===== src/rtl/multi_chan_down_counter_pkg.sv =====
// Shared types for the multi-channel down-counter timer bank.
// Optional sticky terminal-count flags: MULTI_CHAN_DOWN_COUNTER_STICKY_EN.
package multi_chan_down_counter_pkg;

    typedef enum logic [1:0] {
        NOP           = 2'd0,
        LOAD_ONESHOT  = 2'd1,
        LOAD_PERIODIC = 2'd2,
        STOP          = 2'd3
    } cmd_op_e;

    typedef enum logic {
        IDLE = 1'b0,
        RUN  = 1'b1
    } chan_state_e;

    typedef enum logic {
        ONESHOT  = 1'b0,
        PERIODIC = 1'b1
    } mode_e;

    // Channel-select width; a single-channel bank still gets a 1-bit select.
    function automatic int ch_idx_w(input int n);
        return (n > 1) ? $clog2(n) : 1;
    endfunction

endpackage


===== src/rtl/multi_chan_down_counter_chan.sv =====
// One timer channel: IDLE/RUN state, count, reload value, mode and tc pulse.
// A load or stop strobe overrides the normal count step on the same edge.
module multi_chan_down_counter_chan
    import multi_chan_down_counter_pkg::*;
#(
    parameter int               WIDTH     = 8,
    parameter logic [WIDTH-1:0] RESET_VAL = {WIDTH{1'b1}}
) (
    input  logic             clk,
    input  logic             rst_n,
    input  logic             ena_i,
    input  logic             load_i,
    input  logic             stop_i,
    input  logic             periodic_i,
    input  logic [WIDTH-1:0] value_i,
    output logic             tc_o,
    output logic [WIDTH-1:0] cnt_o,
    output chan_state_e      state_o
);

    chan_state_e      state_q;
    mode_e            mode_q;
    logic [WIDTH-1:0] cnt_q;
    logic [WIDTH-1:0] reload_q;
    logic             tc_q;
    logic             tc_d;

    // Expiry pulses even when a command lands on this channel at the same edge.
    assign tc_d = (state_q == RUN) && ena_i && (cnt_q == '0);

    always_ff @(posedge clk or negedge rst_n) begin
        if (!rst_n) begin
            state_q  <= IDLE;
            mode_q   <= ONESHOT;
            cnt_q    <= RESET_VAL;
            reload_q <= RESET_VAL;
            tc_q     <= 1'b0;
        end else begin
            tc_q <= tc_d;
            if (load_i) begin
                cnt_q    <= value_i;
                reload_q <= value_i;
                mode_q   <= periodic_i ? PERIODIC : ONESHOT;
                state_q  <= RUN;
            end else if (stop_i) begin
                state_q <= IDLE;
            end else if (state_q == RUN && ena_i) begin
                if (cnt_q != '0) begin
                    cnt_q <= cnt_q - 1'b1;
                end else if (mode_q == PERIODIC) begin
                    cnt_q <= reload_q;
                end else begin
                    state_q <= IDLE;
                end
            end
        end
    end

    assign tc_o    = tc_q;
    assign cnt_o   = cnt_q;
    assign state_o = state_q;

endmodule


===== src/rtl/multi_chan_down_counter.sv =====
// Bank of NUM_CH down counters sharing one command port (valid/ready).
// Define MULTI_CHAN_DOWN_COUNTER_STICKY_EN for per-channel sticky tc flags.
module multi_chan_down_counter
    import multi_chan_down_counter_pkg::*;
#(
    parameter int               WIDTH     = 8,
    parameter int               NUM_CH    = 4,
    parameter logic [WIDTH-1:0] RESET_VAL = {WIDTH{1'b1}}
) (
    input  logic                        clk,
    input  logic                        rst_n,
    input  logic [NUM_CH-1:0]           ena,
    input  logic                        cmd_valid,
    output logic                        cmd_ready,
    input  logic [ch_idx_w(NUM_CH)-1:0] cmd_ch,
    input  logic [1:0]                  cmd_op,
    input  logic [WIDTH-1:0]            cmd_value,
`ifdef MULTI_CHAN_DOWN_COUNTER_STICKY_EN
    input  logic [NUM_CH-1:0]           tc_clr,
    output logic [NUM_CH-1:0]           tc_sticky,
`endif
    output logic [NUM_CH-1:0]           tc,
    output logic [NUM_CH*WIDTH-1:0]     cnt,
    output logic [NUM_CH-1:0]           busy
);

    localparam int CH_W = ch_idx_w(NUM_CH);

    // Handshake: a command is taken on any edge with cmd_valid && cmd_ready.
    // cmd_ready rises one edge after reset release and then stays high.
    logic    ready_q;
    cmd_op_e op;
    logic    ch_ok;
    logic    accept;
    logic    is_load;

    always_ff @(posedge clk or negedge rst_n) begin
        if (!rst_n) begin
            ready_q <= 1'b0;
        end else begin
            ready_q <= 1'b1;
        end
    end

    assign cmd_ready = ready_q;
    assign op        = cmd_op_e'(cmd_op);
    assign ch_ok     = ({1'b0, cmd_ch} < (CH_W+1)'(NUM_CH));
    assign accept    = cmd_valid && ready_q && ch_ok;
    assign is_load   = (op == LOAD_ONESHOT) || (op == LOAD_PERIODIC);

    for (genvar g = 0; g < NUM_CH; g++) begin : g_ch
        logic        sel;
        chan_state_e state;

        assign sel = accept && (cmd_ch == CH_W'(g));

        multi_chan_down_counter_chan #(
            .WIDTH     (WIDTH),
            .RESET_VAL (RESET_VAL)
        ) u_chan (
            .clk        (clk),
            .rst_n      (rst_n),
            .ena_i      (ena[g]),
            .load_i     (sel && is_load),
            .stop_i     (sel && (op == STOP)),
            .periodic_i (op == LOAD_PERIODIC),
            .value_i    (cmd_value),
            .tc_o       (tc[g]),
            .cnt_o      (cnt[g*WIDTH +: WIDTH]),
            .state_o    (state)
        );

        assign busy[g] = (state == RUN);
    end

`ifdef MULTI_CHAN_DOWN_COUNTER_STICKY_EN
    logic [NUM_CH-1:0] sticky_q;
    logic [NUM_CH-1:0] sticky_set;

    // Same expiry condition the channel registers into tc, so the flag rises with tc.
    for (genvar s = 0; s < NUM_CH; s++) begin : g_set
        assign sticky_set[s] = busy[s] && ena[s] && (cnt[s*WIDTH +: WIDTH] == '0);
    end

    always_ff @(posedge clk or negedge rst_n) begin
        if (!rst_n) begin
            sticky_q <= '0;
        end else begin
            sticky_q <= sticky_set | (sticky_q & ~tc_clr);
        end
    end

    assign tc_sticky = sticky_q;
`endif

endmodule

===== config.mk =====
export PLATFORM = ihp-sg13g2
export DESIGN_NAME = multi_chan_down_counter
export DESIGN_NICKNAME = d
export VERILOG_FILES = /design/src/rtl/multi_chan_down_counter_pkg.sv /design/src/rtl/multi_chan_down_counter_chan.sv /design/src/rtl/multi_chan_down_counter.sv
export SDC_FILE = /design/constraint.sdc
export NUM_CORES = 1
export LEC_CHECK = 0
export ABC_AREA = 1
export BUFFER_PORTS_ARGS = -buffer_cell sg13g2_buf_2
export CAP_MARGIN = 5
export CORE_MARGIN = 30
export CORE_UTILIZATION = 55
export CTS_BUF_LIST = sg13g2_buf_4
export CTS_CLUSTER_DIAMETER = 100
export DETAILED_ROUTE_END_ITERATION = 12
export GPL_TIMING_DRIVEN = 0
export PLACE_DENSITY = 0.9
export SYNTH_ARGS = -nofsm -noshare
export SYNTH_HDL_FRONTEND = slang
export SYNTH_SLANG_ARGS = --single-unit

===== constraint.sdc =====
create_clock -name clk -period 1.79 [get_ports clk]
set_clock_uncertainty 0.2 [all_clocks]
set_input_delay 0.358 -clock clk [delete_from_list [all_inputs] [get_ports clk]]
set_output_delay 0.358 -clock clk [all_outputs]
set_load 0.02 [all_outputs]

# Word level (Yosys, flattened, before mapping)
# Index checks and enable logic that the tools add are counted.
[op_classes] add_sub_neg=4 n_eq_ne=18 muxes=41 n_reduce_logical=51
[ops] op="$mux W8" n=20
[ops] op="$logic_not A8 Y1" n=4
[ops] op="$reduce_bool A8 Y1" n=4
[ops] op="$sub A8 B1 Y8 const B" n=4
[ops] op="$ne A3 B1 Y1 const B" n=8
[ops] op="$reduce_and A3 Y1" n=8
[ops] op="$reduce_bool A3 Y1" n=8
[ops] op="$logic_and A1 B1 Y1" n=21
[ops] op="$mux W1" n=21
[ops] op="$eq A2 B2 Y1 const B" n=4
[ops] op="$ne A2 B1 Y1 const B" n=4
[ops] op="$reduce_bool A2 Y1" n=4
[ops] op="$eq A2 B1 Y1 const B" n=2
[ops] op="$logic_not A2 Y1" n=1
[ops] op="$logic_or A1 B1 Y1" n=1
[totals] register_bits=77 in_bits=19 out_inout_bits=41

# Longest topological paths before layout
[logic_depth] word_depth=5 ltp_mapped=11

# Modules after synthesis
# A second synthesis with hierarchy kept.
[unflattened] cells_unflattened=590 hier_area_um2=7807.2
[modules_own_cells] module="multi_chan_down_counter_chan" instances=4 cells_per_inst=141 area_each_um2=1888.8 seq_area_each_um2=930.8
[modules_own_cells] module="multi_chan_down_counter" instances=1 cells_per_inst=26 area_each_um2=252.2 seq_area_each_um2=49.0

# Least setup slack after synthesis
# Ideal clock, no wire load.
[synth_timing] path_kind="input to register" startpoint="input port cmd_valid" endpoint="register g_ch[2].u_chan.cnt_q[6]" t_arrival_ns=1.202 slack_ns=0.270 path_stages=10 path_buffers=2 path_cell_list="nand2_1 -> nor3_1 -> nand2_1 -> buf_4 -> inv_1 -> buf_2 -> nand2_1 -> nand2_1 -> nand3_1 -> nand2_1"
[synth_via] elab_chain_cells=5 elab_cells_between_ends=9 cone_classes="eq/ne (1); mux (1); reduce/logical (7)"
[synth_lines] element="start: declaration" line="multi_chan_down_counter.sv:13" rtl="input logic cmd_valid,"
[synth_lines] element="$logic_and A1 B1 Y1 *" line="multi_chan_down_counter.sv:48" rtl="assign accept = cmd_valid && ready_q && ch_ok;"
[synth_lines] element="$logic_and A1 B1 Y1 *" line="multi_chan_down_counter.sv:55" rtl="assign sel = accept && (cmd_ch == CH_W'(g));"
[synth_lines] element="$logic_and A1 B1 Y1 (on tied branches)" line="multi_chan_down_counter.sv:65, multi_chan_down_counter.sv:64"
[synth_lines] element="$ne A2 B1 Y1 (no source line), or another cell as far along"
[synth_lines] element="$reduce_and A3 Y1 (no source line)"
[synth_lines] element="end signal: assignment" line="multi_chan_down_counter_chan.sv:41" rtl="cnt_q <= value_i;"
[synth_lines] element="end signal: assignment" line="multi_chan_down_counter_chan.sv:49" rtl="cnt_q <= cnt_q - 1'b1;"
[synth_lines] element="end signal: assignment" line="multi_chan_down_counter_chan.sv:51" rtl="cnt_q <= reload_q;"
[synth_lines] element="end: declaration" line="multi_chan_down_counter_chan.sv:23" rtl="logic [WIDTH-1:0] cnt_q;"
# Mark *: on every way between the ends. The rest lies on a longest branch, timed or not.
# A chain may end at the register's enable or synchronous reset.

# Final worst setup path
[layout_timing] startpoint="register g_ch[2].u_chan.cnt_q[0]" endpoint="register g_ch[2].u_chan.cnt_q[4]"
[layout_via] elab_chain_cells=5 elab_cells_between_ends=8 cone_classes="add/sub (1); mux (4); reduce/logical (3)"
[layout_lines] element="$sub A8 B1 Y8 / $reduce_bool A8 Y1 (equally long branches)" line="multi_chan_down_counter_chan.sv:49, multi_chan_down_counter_chan.sv:48"
[layout_lines] element="$mux W8" line="multi_chan_down_counter_chan.sv:48" rtl="if (cnt_q != '0) begin"
[layout_lines] element="$mux W8" line="multi_chan_down_counter_chan.sv:47" rtl="end else if (state_q == RUN && ena_i) begin"
[layout_lines] element="$mux W8" line="multi_chan_down_counter_chan.sv:45" rtl="end else if (stop_i) begin"
[layout_lines] element="$mux W8" line="multi_chan_down_counter_chan.sv:40" rtl="if (load_i) begin"
# Parallel ways exist; a longest one is shown, timed or not. The select of a mux whose other input is x is not followed.

==> flow_metrics.py <==
metrics = {
    "status": {
        "status": "finished, violations left",
        "violations": "fanout limit",
    },
    "timing": {
        "rsz0062_at_grt": "false",
        "slew_violations": 0,
        "fin_crit_sh_pct": 92.5,
        "hold_viol_final": 0,
        "fmax_ghz": 0.604,
        "post-route-min-period_ns": 1.66,
        "drv_fanout": 1,
        "relSlewSlack_pct": 89.4,
        "setup_ws_ns": 0.135,
        "tightest_slew_ns": 0.265,
        "final.setup.tns_ns": 0,
        "setup_viol": 0,
    },
    "cells_and_area": {
        "num-nets-final": 717,
        "final_layout_size_suffix_gt1_share_pct": 15.9,
        "area_growth_pct": 14.0,
        "diodes": 0,
    },
    "synthesis": {
        "synth-seq-cells": 77,
        "syn_inst": 587,
        "synthDistinctLibCells": 25,
        "syn-num-nets": 606,
        "synth_top_area_share_pct": 48.5,
        "seq_area_frac_synth_pct": 48.5,
        "synth_area_um2": 7770,
        "yosys_warnings": 1,
        "postSynthAreaPerCell_um2": 13.2,
        "synth_area_leaders": "dfrbpq_1 (49%), nand2_1 (16%), inv_1 (6.5%)",
        "yosysTopAreaCell": "dfrbpq_1",
    },
    "global_routing": {
        "grt_pass1_vias": 3956,
        "grt_pass1_wl_um": 25100,
        "antenna_found_initial": 0,
        "grt_usage_pct": 6.95,
        "globalRouteOverflowTotal": 0,
        "grt_start_max_net_pins": 17,
    },
    "setup_path": {
        "required_ns": 1.76,
        "cp_max_fo": 8,
        "crit_type": "reg -> reg",
        "start_kind": "register",
        "cp.arrival_ns": 1.62,
        "endpoint_kind": "register",
    },
    "placement": {
        "numPortBuffers": 59,
        "dp_hpwl_um": 12500,
        "pre_cts_ws_ns": -0.302,
        "place_congestion": 0.495,
    },
    "clock_tree": {
        "h-tree-depth": 4,
        "clockBufferDepth": 2,
        "cts.clk_slew.worst_paths_ns": 0.04,
        "cts-root-buf": "buf_4",
        "worstSkewPairLatency_ns": 0.29,
        "cts.hold.buffers_added": 0,
        "cts.sinks": 77,
        "cts-buffers-inserted": 17,
        "cts_tree": "built",
    },
    "drt": {
        "ant_nets": 0,
        "wirelength_um": 16400,
        "dr.pass1.iters": 4,
        "vias": 4115,
        "dr.first_iter.drc_count": 278,
        "viasPerCell": 5.89,
        "wire_per_inst_um": 23.5,
        "drc": 0,
    },
    "floorplanning": {
        "taps": 0,
        "ios": 60,
        "coreArea_um2": 13900,
        "chipHeight_um": 179,
        "rows": 31,
        "start_util_pct": 56.0,
        "dieArea_um2": 32000,
        "die_w_um": 179,
    },
    "power": {
        "vdd_drop_max_v": 0.00652,
        "power_density_nw_per_um2": 627,
        "power.leakage_nw": 364,
    },
    "job": {
        "drv_cap": 0,
    },
    "worst_hold_path": {
        "min_path_type": "in -> reg",
    },
}
## state kept, by name, indices dropped and copies added (netlist names)
signal / count
g_ch.u_chan.cnt_o: 32
g_ch.u_chan.mode_q: 4
g_ch.u_chan.state_o: 4
g_ch.u_chan.tc_o: 4
cmd_ready: 1
g_ch.u_chan.reload_q: 32
## synthesized netlist by cell type, drive strengths merged
cell type  count
tiehi          1
xnor2          8
nand3         28
xor2           4
nor2          58
nand2b         5
nor3          29
buf           21
dfrbpq        77
o21ai         22
a21oi         45
inv           93
nor2b          8
and2           1
nand4          5
a21o           1
a22oi          1
nand2        180
## metrics by stage
| step | total power [mW] | std cells | hold slack [ns] | cell area (µm²) | utilization (%) |
|---|---|---|---|---|---|
| 2_1_floorplan | 4.27 | 587 | 0.0676 | 7770 | - |
| 3_3_place_gp | 4.75 | 646 | 0.0790 | 8310 | 59.8 |
| 3_5_place_dp | 4.83 | 668 | 0.0810 | 8470 | 61.0 |
| 4_1_cts | 5.57 | 688 | 0.0245 | 8740 | 62.9 |
| 5_1_grt | 5.86 | 699 | 0.00688 | 8870 | 63.8 |
| 6_report | 5.55 | 699 | 0.0316 | 8870 | 63.8 |
## layout by cell type, fill, tap and decap left out, drive strengths merged, types with 5 or more instances in the layout
master and n:
nand2b 5, inv 96, nand3 28, xnor2 8, nand2 180, nor2b 8, buf 130, a21oi 45
nand4 5, o21ai 22, nor3 29, dfrbpq 77, nor2 58
## critical path, cell delays in order, from the launching register on
cell	delay, ns
dfrbpq_1	0.19
buf_8	0.08
nand2_2	0.05
nor3_2	0.12
nand3_1	0.17
nor2b_2	0.12
nand3_1	0.16
nand2_2	0.07
nand2_2	0.12
nand2_2	0.12
nand2_1	0.08
nand2_1	0.05
## metal layers
metal   track usage, %  wire length, µm  vias up
Metal5               0               20        -
Metal4           0.296             1140        3
Metal3            10.2             6730      180
Metal2            18.2             8540     1833
Metal1               -                -     2099
## cell families (layout without fill, tap and decap cells)
family                 Yosys count  after routing  share of synthesized area, %
buffers and inverters          114            226                          8.91
XOR/XNOR                        12             12                          2.24
other                            1              1                        0.0933
AND/OR/NAND/NOR                314            314                          31.9
flip-flops                      77             77                          48.5
AO/OA/AOI/OAI                   69             69                          8.33
## repair_timing
item	4_1_cts	5_1_grt
pin swaps	0	6
setup endpoints to repair	4	40
setup buffers	0	11
gates resized for setup	2	10
## power by group
part,internal [mW],total [mW],switching [mW]
clock,0.351,0.747,0.396
combinational,0.637,1.59,0.949
sequential,2.99,3.22,0.231
## worst paths after layout
check	cells after the start	slack [ns]	start	end
setup / recovery	11	0.13	g_ch[2].u_chan.cnt_o[0]	g_ch[2].u_chan.cnt_o[4]
hold / removal	2	0.03	cmd_value[3]	g_ch[2].u_chan.reload_q[3]
setup reg to reg	11	0.13	g_ch[2].u_chan.cnt_o[0]	g_ch[2].u_chan.cnt_o[4]
hold reg to reg	2	0.10	g_ch[3].u_chan.reload_q[5]	g_ch[3].u_chan.reload_q[5]
max in group asynchronous	4	0.57	rst_n	g_ch[2].u_chan.reload_q[3]
min in group asynchronous	2	0.21	rst_n	g_ch[2].u_chan.reload_q[6]
## area by class of cell
cell class	count	area [µm²]
clock buffers	17	247
repair buffers	92	778
fillers	699	5030
inverters	93	508
flip-flops and latches	77	3770
tie cells	1	7.26
clock inverters	3	16.3
plain buffers	21	187
multi-input cells	395	3350
(Power assumes the default switching activity.)
